==> config.mk <==
export PLATFORM = ihp-sg13g2
export DESIGN_NAME = traffic_phase_sched
export DESIGN_NICKNAME = d
export VERILOG_FILES = /design/src/rtl/traffic_phase_sched.sv
export SDC_FILE = /design/constraint.sdc
export NUM_CORES = 1
export LEC_CHECK = 0
export BUFFER_PORTS_ARGS = -buffer_cell sg13g2_buf_1
export CORE_MARGIN = 24
export CORE_UTILIZATION = 45
export DETAILED_ROUTE_END_ITERATION = 7
export GPL_TIMING_DRIVEN = 1
export HOLD_SLACK_MARGIN = 0.15
export PLACE_DENSITY = 0.64
export SYNTH_ARGS = -nofsm -noshare
export SYNTH_HDL_FRONTEND = slang
export SYNTH_SLANG_ARGS = --single-unit
==> constraint.sdc <==
create_clock -name clk_i -period 2.2 [get_ports clk_i]
set_input_delay 0.22 -clock clk_i [delete_from_list [all_inputs] [get_ports clk_i]]
set_output_delay 0.22 -clock clk_i [all_outputs]
set_load 0.05 [all_outputs]
==> src/rtl/traffic_phase_sched.sv <==
// ---------------------------------------------------------------------------
// traffic_phase_sched
//
// Phase scheduler for a two-road intersection with one pedestrian crossing.
// It owns the phase timer, latches pedestrian requests, and decides which of
// road A, road B or the pedestrians has right-of-way. It also drives both
// lamp heads and the walk lamp.
//
// Ports
//   clk_i          rising-edge clock
//   rst_i          synchronous active-high reset
//   en_i           advance enable; low freezes state, timer and last_road
//   car_a_i        vehicle waiting on road A (level)
//   car_b_i        vehicle waiting on road B (level)
//   ped_req_i      pedestrian button (level or pulse)
//   lights_a_o     road A head {red,yellow,green}, one-hot
//   lights_b_o     road B head {red,yellow,green}, one-hot
//   walk_o         pedestrian walk lamp
//   ped_pending_o  pedestrian request latched and not yet served
//   phase_o        current state encoding (debug)
// ---------------------------------------------------------------------------
module traffic_phase_sched #(
  parameter int GREEN_CYC  = 8,
  parameter int YELLOW_CYC = 2,
  parameter int ALLRED_CYC = 1,
  parameter int WALK_CYC   = 4,
  parameter int CNT_W      = 8
) (
  input  logic       clk_i,
  input  logic       rst_i,
  input  logic       en_i,
  input  logic       car_a_i,
  input  logic       car_b_i,
  input  logic       ped_req_i,
  output logic [2:0] lights_a_o,
  output logic [2:0] lights_b_o,
  output logic       walk_o,
  output logic       ped_pending_o,
  output logic [2:0] phase_o
);

  typedef enum logic [2:0] {
    A_GREEN   = 3'd0,
    A_YELLOW  = 3'd1,
    ALLRED_AB = 3'd2,
    B_GREEN   = 3'd3,
    B_YELLOW  = 3'd4,
    ALLRED_BA = 3'd5,
    PED_WALK  = 3'd6,
    PED_CLEAR = 3'd7
  } state_e;

  localparam logic ROAD_A = 1'b0;
  localparam logic ROAD_B = 1'b1;

  state_e           state_q, state_d;
  logic [CNT_W-1:0] timer_q, timer_d;
  logic             ped_pending_q, ped_pending_d;
  logic             last_road_q, last_road_d;
  logic [2:0]       lights_a_q, lights_b_q;
  logic             walk_q;
  logic             expire;

  // Dwell of a state minus one: the timer value loaded on entry, so that
  // the state is held exactly its dwell count of enabled cycles.
  function automatic logic [CNT_W-1:0] dwell_m1(input state_e s);
    case (s)
      A_GREEN, B_GREEN:   dwell_m1 = CNT_W'(GREEN_CYC - 1);
      A_YELLOW, B_YELLOW: dwell_m1 = CNT_W'(YELLOW_CYC - 1);
      PED_WALK:           dwell_m1 = CNT_W'(WALK_CYC - 1);
      default:            dwell_m1 = CNT_W'(ALLRED_CYC - 1);
    endcase
  endfunction

  // Lamp decode {lights_a, lights_b, walk} for a state. Every state that is
  // not a road green/yellow shows red on both heads, so walk can never
  // overlap a moving-traffic lamp.
  function automatic logic [6:0] lamps(input state_e s);
    case (s)
      A_GREEN:  lamps = {3'b001, 3'b100, 1'b0};
      A_YELLOW: lamps = {3'b010, 3'b100, 1'b0};
      B_GREEN:  lamps = {3'b100, 3'b001, 1'b0};
      B_YELLOW: lamps = {3'b100, 3'b010, 1'b0};
      PED_WALK: lamps = {3'b100, 3'b100, 1'b1};
      default:  lamps = {3'b100, 3'b100, 1'b0};
    endcase
  endfunction

  assign expire = (timer_q == '0);

  // Next-state, timer and request-latch logic. Greens only give way when
  // the opposite road or a pedestrian is waiting; otherwise the timer sits
  // saturated at zero so the handover happens as soon as demand appears.
  always_comb begin
    state_d       = state_q;
    timer_d       = timer_q;
    last_road_d   = last_road_q;
    ped_pending_d = ped_pending_q;

    if (en_i) begin
      if (!expire) begin
        timer_d = timer_q - 1'b1;
      end
      if (expire) begin
        case (state_q)
          A_GREEN:   if (car_b_i || ped_pending_q) state_d = A_YELLOW;
          A_YELLOW:  state_d = ALLRED_AB;
          ALLRED_AB: begin
            state_d     = ped_pending_q ? PED_WALK : B_GREEN;
            last_road_d = ROAD_A;
          end
          B_GREEN:   if (car_a_i || ped_pending_q) state_d = B_YELLOW;
          B_YELLOW:  state_d = ALLRED_BA;
          ALLRED_BA: begin
            state_d     = ped_pending_q ? PED_WALK : A_GREEN;
            last_road_d = ROAD_B;
          end
          PED_WALK:  state_d = PED_CLEAR;
          PED_CLEAR: state_d = (last_road_q == ROAD_A) ? B_GREEN : A_GREEN;
          default:   state_d = A_GREEN;
        endcase
      end
      // No state loops to itself, so any change of state is an entry.
      if (state_d != state_q) begin
        timer_d = dwell_m1(state_d);
      end
    end

    // Entering the walk serves the request, even if the button is still
    // pressed on that edge; the button is deaf for the rest of the walk.
    if (state_q != PED_WALK && state_d == PED_WALK) begin
      ped_pending_d = 1'b0;
    end else if (ped_req_i && state_q != PED_WALK) begin
      ped_pending_d = 1'b1;
    end
  end

  // State registers. Lamps are registered from the next state so they
  // switch on the same edge as the state itself.
  always_ff @(posedge clk_i) begin
    if (rst_i) begin
      state_q       <= A_GREEN;
      timer_q       <= CNT_W'(GREEN_CYC - 1);
      ped_pending_q <= 1'b0;
      last_road_q   <= ROAD_A;
      lights_a_q    <= 3'b001;
      lights_b_q    <= 3'b100;
      walk_q        <= 1'b0;
    end else begin
      state_q       <= state_d;
      timer_q       <= timer_d;
      ped_pending_q <= ped_pending_d;
      last_road_q   <= last_road_d;
      {lights_a_q, lights_b_q, walk_q} <= lamps(state_d);
    end
  end

  assign lights_a_o    = lights_a_q;
  assign lights_b_o    = lights_b_q;
  assign walk_o        = walk_q;
  assign ped_pending_o = ped_pending_q;
  assign phase_o       = state_q;

endmodule

# After elaboration in Yosys (flattened, before gate mapping)
# Index checks and enable logic that the tools add are counted.
[word_totals] ff_bits=20 latchBits=0 mem_bits_rw=0 romBits=0 in_bits=6 out_inout_bits=11 wordCells=54 memories=0
[classes] add_sub_neg=1 n_mul=0 n_div=0 order_cmp=0 n_eq_ne=18 shifts=0 n_mux=14 bitwise=0 reduce_logical=14
[ops] op="one-hot mux 7 bit (5 select lines)" n=1
[ops] op="equality test 3 bit, second input constant" n=8
[ops] op="one-hot mux 3 bit (8 select lines)" n=1
[ops] op="2-to-1 mux 3 bit" n=7
[ops] op="2-to-1 mux 8 bit" n=2
[ops] op="equality test 3 x 2 -> 1 bit, second input constant" n=4
[ops] op="equality test 3 x 1 -> 1 bit, second input constant" n=3
[ops] op="zero test 3 bit" n=3
[ops] op="one-hot mux 3 bit (3 select lines)" n=1
[ops] op="zero test 8 bit" n=1
[ops] op="subtractor 8 x 1 -> 8 bit, second input constant" n=1
[ops] op="OR reduction 2 bit" n=3
[ops] op="inequality test 3 bit" n=1
[ops] op="inequality test 3 bit, second input constant" n=1
[ops] op="AND reduction 3 bit" n=1
[ops] op="logical AND 1 bit" n=2
[ops] op="logical OR 1 bit" n=2
[ops] op="2-to-1 mux 2 bit" n=1
[ops] op="inequality test 2 x 1 -> 1 bit, second input constant" n=1
[ops] op="one-hot mux 1 bit (2 select lines)" n=1
[ops] op="AND reduction 2 bit" n=1
[ops] op="nonzero test 2 bit" n=1

# Depth between registers and ports, before layout
# Gate-level depths: netlist of run 1.
[depth] ltp_word=9 mapped_depth=7 mapped_depth_nobuf=6

# Worst setup path after synthesis of run 1
# No wires, ideal clock.
[synth_timing] path_type="reg2reg" from="reg state_q[2], in the netlist phase_o[2]" to="reg ped_pending_q, in the netlist ped_pending_o" setup_time_ps=138 t_arrival_ps=1273 t_required_ps=2062 path_slack_ps=790 stages_incl_launch_ff=8 path_buffers=1 synth_period_minus_slack_ps=1410 cell_sequence="dfrbpq_1 > buf_2 > mux2_1 > a221oi_1 > nor2_1 > mux2_2 > and2_1 > a221oi_1"
[synth_via] elab_chain_cells=8 elab_cells_between_ends=19
[synth_rtl] element="from (decl)" line="56" rtl="state_e state_q, state_d;"
[synth_rtl] element="from (signal assigned)" line="150" rtl="state_q <= state_d;"
[synth_rtl] element="equality test 3 bit, or another cell as far along" line="105" rtl="case (state_q)"
[synth_rtl] element="one-hot mux 3 bit (8 select lines)" line="105"
[synth_rtl] element="2-to-1 mux 3 bit" line="104" rtl="if (expire) begin"
[synth_rtl] element="2-to-1 mux 3 bit (2 in series)" line="100" rtl="if (en_i) begin"
[synth_rtl] element="equality test 3 bit" line="131" rtl="if (state_q != PED_WALK && state_d == PED_WALK) begin"
[synth_rtl] element="logical AND 1 bit" line="131"
[synth_rtl] element="OR reduction 2 bit (no source line)"
[synth_rtl] element="to (signal assigned)" line="152" rtl="ped_pending_q <= ped_pending_d;"
[synth_rtl] element="to (decl)" line="58" rtl="logic ped_pending_q, ped_pending_d;"
# Several ways; a longest one is shown, not always the timed one. The select of a mux whose other input is x is not followed.
# A chain may end at the register's enable or synchronous reset.

# Worst setup path after layout of run 1
# Same ends and word-level chain as after synthesis.

==> impl_metrics.env, run 1 <==
export IMPL_hold_viol=0
export IMPL_critical_path_max_fanout=8
export IMPL_clk_latency_ns=0.18
export IMPL_ios=17
export IMPL_clock_sinks=20
export IMPL_wl_um=3690
export IMPL_num_vias=1048
export IMPL_post_dp_hpwl_um=3000
export IMPL_rsz0062_at_grt="no"
export IMPL_taps=0
export IMPL_peakVddDrop_v=0.00110
export IMPL_ys_seq_area_share_pct=44.8
export IMPL_maxCapViolations=0
export IMPL_fanout_violations=0
export IMPL_finalWorstSetupSlack_ns=0.748
export IMPL_port_buffers=16
export IMPL_die_area_sq_um=13900
export IMPL_holdBufCountCts=0
export IMPL_antenna_cells=0
export IMPL_path_class="flip-flop to flip-flop"
export IMPL_yosysMostFrequentCell="dfrbpq_1"
export IMPL_yosysUniqueCellTypes=33
export IMPL_synth_top_area_share_pct=44.8
export IMPL_critPathLaunchType="flip-flop"
export IMPL_netlist_top_cells_count="dfrbpq_1 (20), nor2_1 (15), nand2_1 (11)"
export IMPL_cts_htree_levels=2
export IMPL_drv_slew=0
export IMPL_arrival_ns=1.50
export IMPL_tns_ns=0
export IMPL_p_leak_nw=129
export IMPL_max_freq_ghz=0.689
export IMPL_grt_pass1_wl_um=6270
export IMPL_post_synth_top_area_cell="dfrbpq_1"
export IMPL_drive_gt1_share_pct=7.10
export IMPL_required_ns=2.25
export IMPL_synth_area_sq_um=2190
export IMPL_min_period_ns=1.45
export IMPL_finalCritPeriodShare_pct=66.0
export IMPL_tritoncts="done"
export IMPL_cts_resized=0
export IMPL_die_w_um=118
export IMPL_synth_area_leaders="dfrbpq_1 (45%), nor2_1 (5.0%), nand2_1 (3.7%)"
export IMPL_remaining_drc_errors=0
export IMPL_grt_max_degree=9
export IMPL_postCtsSetupBuffers=0
export IMPL_cts_root_buf="buf_4"
export IMPL_synth_cells=144
export IMPL_relSlewSlack_pct=87.9
export IMPL_place_gp_congestion=0.494
export IMPL_synth_avg_cell_area_sq_um=15.2
export IMPL_synth_seq_cells=20
export IMPL_clock_skew_ns=0.00580
export IMPL_r2r_end="ped_pending_o"
export IMPL_fin_util_pct=55.9
export IMPL_start_util_pct=48.9
export IMPL_synthFlopType="dfrbpq_1"
export IMPL_rr_worst_depth=7
export IMPL_place_ws_ns=0.761
export IMPL_hold_depth=3
export IMPL_worstHoldStart="ped_req_i"
export IMPL_drtAntennaViolNets=0
export IMPL_cts_buffers=5
export IMPL_power_density_nw_per_um2=270
export IMPL_clock_path_buffers=2
export IMPL_tightest_slew_ns=0.304
export IMPL_setup_violations=0
export IMPL_avgViaCountPerCell=5.73
export IMPL_wire_per_inst_um=20.1
export IMPL_track_usage_pct=4.00
export IMPL_min_path_type="input pin to flip-flop"
export IMPL_die_y_um=118
export IMPL_r2r_start="phase_o[2]"
export IMPL_yosysWarnings=1
export IMPL_core_area_sq_um=4470
export IMPL_outcome="completed"
export IMPL_overflow=0
export IMPL_dr_pass1_iters=4
export IMPL_drtIter0Drc=99
export IMPL_total_power_uw=676
export IMPL_r2r_slack_ns=0.75
export IMPL_min_delay_worst_endpoint="ped_pending_o"
export IMPL_nets=191
export IMPL_area_delta_synth_final_pct=14.4
export IMPL_placementRows=17
export IMPL_end_kind="flip-flop"
export IMPL_path_clk_slew_ns=0.04
export IMPL_first_global_vias=1108
export IMPL_antenna_found_initial=0
[worst max path at each step]
stage | endpoint | from | depth (start not counted) | slack (ns)
floorplan | ped_pending_o | phase_o[2] | 7 | 0.79
global placement | ped_pending_o | phase_o[2] | 7 | 0.77
detailed placement | ped_pending_o | phase_o[2] | 7 | 0.76
CTS | ped_pending_o | phase_o[2] | 7 | 0.75
global route | ped_pending_o | phase_o[2] | 7 | 0.59
finish | ped_pending_o | phase_o[2] | 7 | 0.75
[layout make-up]
| class | instances | area [sq um] |
|---|---|---|
| inverters | 10 | 54.4 |
| tie cells | 20 | 145 |
| fillers | 268 | 1970 |
| multi-input cells | 108 | 1100 |
| repair buffers | 20 | 145 |
| clock buffers | 5 | 72.6 |
| flip-flops and latches | 20 | 980 |
[through the flow]
step,instance area (sq um),hold WS [ns],cells
5_1_grt,2500,0.222,183
3_5_place_dp,2430,0.327,178
2_1_floorplan,2320,0.296,163
6_report,2500,0.224,183
3_3_place_gp,2430,0.322,178
4_1_cts,2500,0.215,183
[sequential cells by signal, summed over array words and instances, names as in the netlist]
name / flops
phase_o: 3
lights_b_o: 3
walk_o: 1
ped_pending_o: 1
last_road_q: 1
lights_a_o: 3
timer_q: 8
[cells by family (layout without fill, tap and decap cells)]
logic type	after synthesis	after routing	synth area share [%]
and+or+nand+nor	75	75	32.7
muxes	3	3	2.66
AOI/OAI and AO/OA	28	28	13.9
DFF	20	20	44.8
xor gates and xnor gates	2	2	1.33
buffers and inverters	15	35	4.32
other	1	20	0.332
[report_power, final]
group | switching, mW | internal, mW
clock network | 0.0752 | 0.0834
logic | 0.0183 | 0.0102
registers | 0.00431 | 0.485
total | 0.0978 | 0.578
[worst max-delay path, cell delays in order, from the launching register on]
cell      delay (ns)
dfrbpq_1        0.23
buf_1           0.17
mux2_1          0.19
a221oi_1        0.19
nor2_1          0.11
mux2_2          0.20
and2_1          0.10
a221oi_1        0.12
[placed cells by master, fill, tap and decap left out, drive strengths merged, types with 3 or more instances in the layout]
master and instances:
tiehi 20, nor4 3, and2 4, or2 4, dfrbpq 20, o21ai 8
a221oi 5, buf 25, a21oi 7, or3 4, mux2 3, nand2 12
nor2 16, nand3 5, nor2b 3, nor3 10, a22oi 4, inv 10
nand2b 6, a21o 4
[layer usage]
metal	GRT usage, %	up-vias	share of wire, %	routed length, um
Metal3	6.86	18	48	1770
Metal1	-	583	-	-
Metal5	0	-	0	0
Metal2	9.37	447	50	1860
Metal4	0.0671	0	1.7	63
Power figures use the tool's default switching activity.
==> inputs of run 2 (changes only) <==
Settings changed: PLACE_DENSITY 0.64 to 0.67.
Clock period 2.2 ns to 1.3 ns, I/O delays scaled along.
==> run 2 against run 1 <==
- sequential cell count stayed put
- clock power rose by 96%
- clock skew is essentially flat
- non-clock buffer count increased by 30
- sequential share of layout area decreased by 4.2 points
- design area is 13% higher
- register-to-register slack worse by 0.73 ns
- maximum frequency is 13% higher
- final cell count increased by 18%
==> impl_metrics.env, run 2 (same netlist as run 1, synthesis figures left out) <==
export IMPL_use_metal3_pct=7.20
export IMPL_path_clk_slew_ns=0.04
export IMPL_p_int_mw=1.01
export IMPL_r2r_start="timer_q[3]"
export IMPL_end_kind="flip-flop"
export IMPL_post_dp_hpwl_um=3040
export IMPL_largest_reg_flops=8
export IMPL_cp_startpoint="timer_q[3]"
export IMPL_path_class="flip-flop to flip-flop"
export IMPL_start_util_pct=48.9
export IMPL_arrival_ns=1.34
export IMPL_relSlewSlack_pct=91.1
export IMPL_p_sw_share_pct=15.5
export IMPL_grt_busiest_layer="Metal2"
export IMPL_clock_skew_ns=0.00610
export IMPL_place_gp_congestion=0.488
export IMPL_ios=17
export IMPL_stdcell_area_sq_um=2830
export IMPL_port_buffers=16
export IMPL_hold_viol=0
export IMPL_finalCritPeriodShare_pct=98.7
export IMPL_netSwitchingPower_uw=185
export IMPL_clock_sinks=20
export IMPL_num_vias=1174
export IMPL_drv_slew=0
export IMPL_tightest_slew_ns=0.224
export IMPL_remaining_drc_errors=0
export IMPL_grt_max_degree=9
export IMPL_area_delta_synth_final_pct=29.5
export IMPL_core_area_sq_um=4470
export IMPL_regMostFlops="timer_q"
export IMPL_grt_pass1_wl_um=6890
export IMPL_drtAntennaViolNets=0
export IMPL_die_area_sq_um=13900
export IMPL_wl_um=4090
export IMPL_critPathSlowestCell="mux2_2"
export IMPL_layout_common_cells="buf_1 (43), tiehi (20), dfrbpq_1 (14)"
export IMPL_die_w_um=118
export IMPL_critical_path_max_fanout=5
export IMPL_p_clk_share_pct=26.0
export IMPL_nets=221
export IMPL_combPwrFrac_pct=5.1
export IMPL_fillerInstances=248
export IMPL_peakVddDrop_v=0.00289
export IMPL_seqPwrFrac_pct=68.9
export IMPL_taps=0
export IMPL_max_freq_ghz=0.779
export IMPL_cts_htree_levels=2
export IMPL_overflow=0
export IMPL_drtIter0Drc=81
export IMPL_final_common_cell="buf_1"
export IMPL_use_metal2_pct=10.6
export IMPL_worstHoldStart="rst_i"
export IMPL_placementRows=17
export IMPL_cts_buffers=5
export IMPL_power_density_nw_per_um2=423
export IMPL_finalNonFillerCells=216
export IMPL_first_global_vias=1182
export IMPL_place_area_sq_um=2590
export IMPL_maxCapViolations=0
export IMPL_min_period_ns=1.28
export IMPL_required_ns=1.36
export IMPL_fanout_violations=0
export IMPL_cts_root_buf="buf_4"
export IMPL_p_leak_nw=113
export IMPL_worstPathCellList="nor2_2 > nand4_1 > buf_2 > nor3_2 > mux2_2 > buf_1 > and3_1 > o21ai_1"
export IMPL_setup_violations=0
export IMPL_tritoncts="done"
export IMPL_critPathLaunchType="flip-flop"
export IMPL_clk_latency_ns=0.19
export IMPL_dr_pass1_iters=4
export IMPL_rsz0062_at_grt="yes"
export IMPL_drive_gt1_share_pct=16.7
export IMPL_die_y_um=118
export IMPL_critical_path_max_stage_delay_ns=0.24
export IMPL_antenna_found_initial=0
export IMPL_grt_metal4_usage_pct=0
export IMPL_min_path_type="input pin to flip-flop"
export IMPL_wire_per_inst_um=18.9
export IMPL_clock_path_buffers=2
export IMPL_outcome="completed"
export IMPL_antenna_cells=0
export IMPL_track_usage_pct=4.35
export IMPL_dp_cells=198
export IMPL_avgViaCountPerCell=5.44
[run 2: cell count changes in the layout (fill, tap and decap cells not counted), moves of 3 or more]
| cell | delta |
|---|---|
| dfrbpq_2 | +6 |
| buf_2 | +8 |
| nor2_1 | -3 |
| buf_1 | +23 |
| nor2_2 | +3 |
| dfrbpq_1 | -6 |
| nor3_2 | +3 |
| nor3_1 | -3 |
[run 2: layout make-up]
| cell class | count | area (sq um) | area share [%] |
|---|---|---|---|
| repair buffers | 50 | 403 | 14.2 |
| tie cells | 20 | 145 | 5.13 |
| flip-flops and latches | 20 | 991 | 35.0 |
| clock buffers | 8 | 94.3 | 3.33 |
| multi-input cells | 108 | 1140 | 40.4 |
| inverters | 10 | 54.4 | 1.92 |
[run 2: per-layer routing]
metal	share of wire, %	routed length (um)
Metal5	0	0
Metal4	2.2	90
Metal3	45	1830
Metal2	53	2170
[run 2: timing repair]
action,in CTS,in global routing
resized for setup,0,19
gates cloned,0,0
setup endpoints to repair,7,13
pin swaps,2,13
hold endpoints to repair,1,0
setup buffers,1,9
hold buffers,1,0
[run 2: power by group through the flow]
stage          combinational, mW  clock, mW  sequential, mW
6_report                  0.0611      0.311           0.826
5_1_grt                   0.0683      0.352           0.824
4_1_cts                   0.0560      0.322           0.823
3_5_place_dp              0.0538          0           0.833
3_3_place_gp              0.0544          0           0.833
2_1_floorplan             0.0312          0           0.838
[run 2: path summary, 6_finish.rpt]
check	end	slack (ns)	depth (start not counted)
setup / recovery	lights_b_o[2]	0.02	8
hold reg to reg	last_road_q	0.34	2
setup reg to reg	lights_b_o[2]	0.02	8
hold / removal	timer_q[3]	0.19	2
[run 2: metrics by stage]
| step | util (%) | setup slack (ns) | hold slack, ns | total power, mW | TNS (ns) |
|---|---|---|---|---|---|
| floorplan | - | 0.00923 | 0.243 | 0.869 | 0 |
| global placement | 58.0 | -0.0381 | 0.315 | 0.888 | -0.158 |
| detailed placement | 58.0 | -0.0236 | 0.321 | 0.887 | -0.0602 |
| CTS | 60.7 | 0.00387 | 0.182 | 1.20 | 0 |
| global route | 63.3 | -0.0461 | 0.190 | 1.24 | -0.189 |
| finish | 63.3 | 0.0165 | 0.188 | 1.20 | 0 |
[run 2: critical path: cells and delay by family, from the launching register on]
family | cells | cell delay, ns
AO/OA/AOI/OAI | 1 | 0.08
buffers and inverters | 2 | 0.20
flip-flops | 1 | 0.20
AND/OR/NAND/NOR | 4 | 0.44
multiplexers | 1 | 0.24
==> inputs of run 3 (changes only) <==
Settings changed: ABC_AREA set to 1.
==> run 3 against run 2 <==
- the run now ends with negative setup slack unresolved
- hold slack got worse by 0.0045 ns
- synthesized cell count rose by 26%
- wire length rose by 24%
- global-route usage rose by 0.15 points
- largest power group unchanged
- sequential cell count did not move
==> impl_metrics.env, run 3 <==
export IMPL_outcome="complete, but fails checks"
export IMPL_failed_checks="negative setup slack"
export IMPL_r2r_start="phase_o[2]"
export IMPL_clock_path_buffers=2
export IMPL_netlist_top_cells_count="nand2_1 (44), nor2_1 (27), inv_1 (21)"
export IMPL_synth_avg_cell_area_sq_um=12.7
export IMPL_setup_violations=12
export IMPL_grt_pass1_wl_um=7180
export IMPL_synth_top_area_share_pct=42.7
export IMPL_maxCapViolations=0
export IMPL_r2r_end="timer_q[3]"
export IMPL_overflow=0
export IMPL_dr_wl_metal3_um=1890
export IMPL_num_vias=1374
export IMPL_synth_area_sq_um=2300
export IMPL_clock_sinks=20
export IMPL_core_area_sq_um=4830
export IMPL_power_density_nw_per_um2=437
export IMPL_tightest_slew_ns=0.235
export IMPL_first_global_vias=1216
export IMPL_yosysWarnings=1
export IMPL_fanout_violations=0
export IMPL_remaining_drc_errors=0
export IMPL_synth_seq_cells=20
export IMPL_largest_reg_flops=8
export IMPL_die_y_um=119
export IMPL_synth_cells=181
export IMPL_start_util_pct=47.5
export IMPL_wl_um=5080
export IMPL_place_area_sq_um=2710
export IMPL_avgViaCountPerCell=5.13
export IMPL_post_synth_top_area_cell="dfrbpq_1"
export IMPL_port_buffers=16
export IMPL_place_gp_congestion=0.503
export IMPL_stdcell_area_sq_um=3120
export IMPL_post_dp_hpwl_um=3450
export IMPL_placementRows=18
export IMPL_rr_worst_depth=13
export IMPL_wire_per_inst_um=18.9
export IMPL_cts_root_buf="buf_4"
export IMPL_r2r_slack_ns=-0.05
export IMPL_ys_seq_area_share_pct=42.7
export IMPL_hold_depth=4
export IMPL_finalCritPeriodShare_pct=104
export IMPL_clk_latency_ns=0.19
export IMPL_arrival_ns=1.41
export IMPL_place_ws_ns=-0.0430
export IMPL_max_freq_ghz=0.740
export IMPL_route_metal4_wl_um=296
export IMPL_layout_common_cells="buf_1 (56), nand2_1 (34), tiehi (20)"
export IMPL_end_kind="flip-flop"
export IMPL_min_period_ns=1.35
export IMPL_ios=17
export IMPL_grt_max_degree=9
export IMPL_area_delta_synth_final_pct=35.9
export IMPL_die_w_um=119
export IMPL_hold_ws_ns=0.184
export IMPL_nets=273
export IMPL_critPathLaunchType="flip-flop"
export IMPL_relSlewSlack_pct=90.6
export IMPL_wl_metal2_um=2880
export IMPL_taps=0
export IMPL_antenna_found_initial=0
export IMPL_die_area_sq_um=14300
export IMPL_cts_buffers=5
export IMPL_min_delay_worst_endpoint="ped_pending_o"
export IMPL_drv_slew=0
export IMPL_final_common_cell="buf_1"
export IMPL_drive_gt1_share_pct=25.0
export IMPL_hold_viol=0
export IMPL_yosysMostFrequentCell="nand2_1"
export IMPL_track_usage_pct=4.50
export IMPL_finalWorstSetupSlack_ns=-0.0507
export IMPL_tns_ns=-0.356
export IMPL_worstHoldStart="ped_req_i"
export IMPL_dp_cells=238
export IMPL_min_path_type="input pin to flip-flop"
export IMPL_path_class="flip-flop to flip-flop"
export IMPL_tritoncts="done"
export IMPL_regMostFlops="timer_q"
export IMPL_dr_pass1_iters=4
export IMPL_required_ns=1.36
export IMPL_rsz0062_at_grt="yes"
export IMPL_critical_path_max_fanout=5
export IMPL_p_leak_nw=121
export IMPL_synthFlopType="dfrbpq_1"
export IMPL_yosysUniqueCellTypes=22
export IMPL_peakVddDrop_v=0.00453
export IMPL_cts_htree_levels=2
export IMPL_fin_util_pct=64.6
export IMPL_finalNonFillerCells=268
export IMPL_path_clk_slew_ns=0.05
export IMPL_drtIter0Drc=98
export IMPL_synth_area_leaders="dfrbpq_1 (43%), nand2_1 (14%), nor2_1 (8.5%)"
export IMPL_antenna_cells=0
export IMPL_drtAntennaViolNets=0
export IMPL_total_power_mw=1.37
export IMPL_clock_skew_ns=0.00785
run 3: report_power, final:
group	switching (mW)	internal, mW
Clock	0.144	0.167
Sequential	0.0114	0.847
Combinational	0.130	0.0653
run 3: cell families (layout without fill, tap and decap cells):
kind of cell           count (synthesis)  in the layout  share of synthesized area (%)
AND/OR/NAND/NOR                      111            111                           39.8
buffers and inverters                 27             95                           7.58
AO/OA/AOI/OAI                         21             21                           9.00
flip-flops                            20             20                           42.7
other                                  1             20                          0.316
XOR/XNOR                               1              1                          0.632
run 3: area by class of cell:
| type | count | area, sq um |
|---|---|---|
| clock buffers | 8 | 94.3 |
| fillers | 265 | 1710 |
| inverters | 25 | 156 |
| multi-input cells | 133 | 1260 |
| flip-flops and latches | 20 | 987 |
| tie cells | 20 | 145 |
| repair buffers | 62 | 479 |
run 3: per-layer routing:
metal,vias up,track usage (%),part of all wire (%)
Metal5,-,0,0.35
Metal4,2,0,5.8
Metal3,52,6.61,37
Metal2,584,12.0,57
Metal1,736,-,-
run 3: worst max-delay path, cell delays in order, from the launching register on:
cell and delay (ns):
dfrbpq_2 0.21, buf_2 0.09, nor2_2 0.08, nand2_1 0.10
nand2_2 0.06, inv_1 0.06, nand2_2 0.04, nand2_1 0.07
nand2_1 0.06, inv_1 0.06, nor2_2 0.06, inv_1 0.06
o21ai_1 0.21, a21oi_1 0.07
run 3: what timing repair did:
item | 4_1_cts | 5_1_grt
hold endpoints to repair | 1 | 0
hold buffers | 1 | 0
setup endpoints to repair | 7 | 18
pin swaps | 3 | 21
resized for setup | 4 | 35
setup buffers | 6 | 15
cloned | 0 | 0
run 3: worst max-delay path by stage:
stage,slack (ns),end,from
after detailed placement,-0.04,lights_a_o[1],timer_q[0]
after CTS,-0.02,lights_b_o[2],timer_q[1]
after global placement,-0.008,walk_o,phase_o[0]
after floorplan,0.05,ped_pending_o,timer_q[0]
after global routing,-0.20,timer_q[3],phase_o[2]
final,-0.05,timer_q[3],phase_o[2]
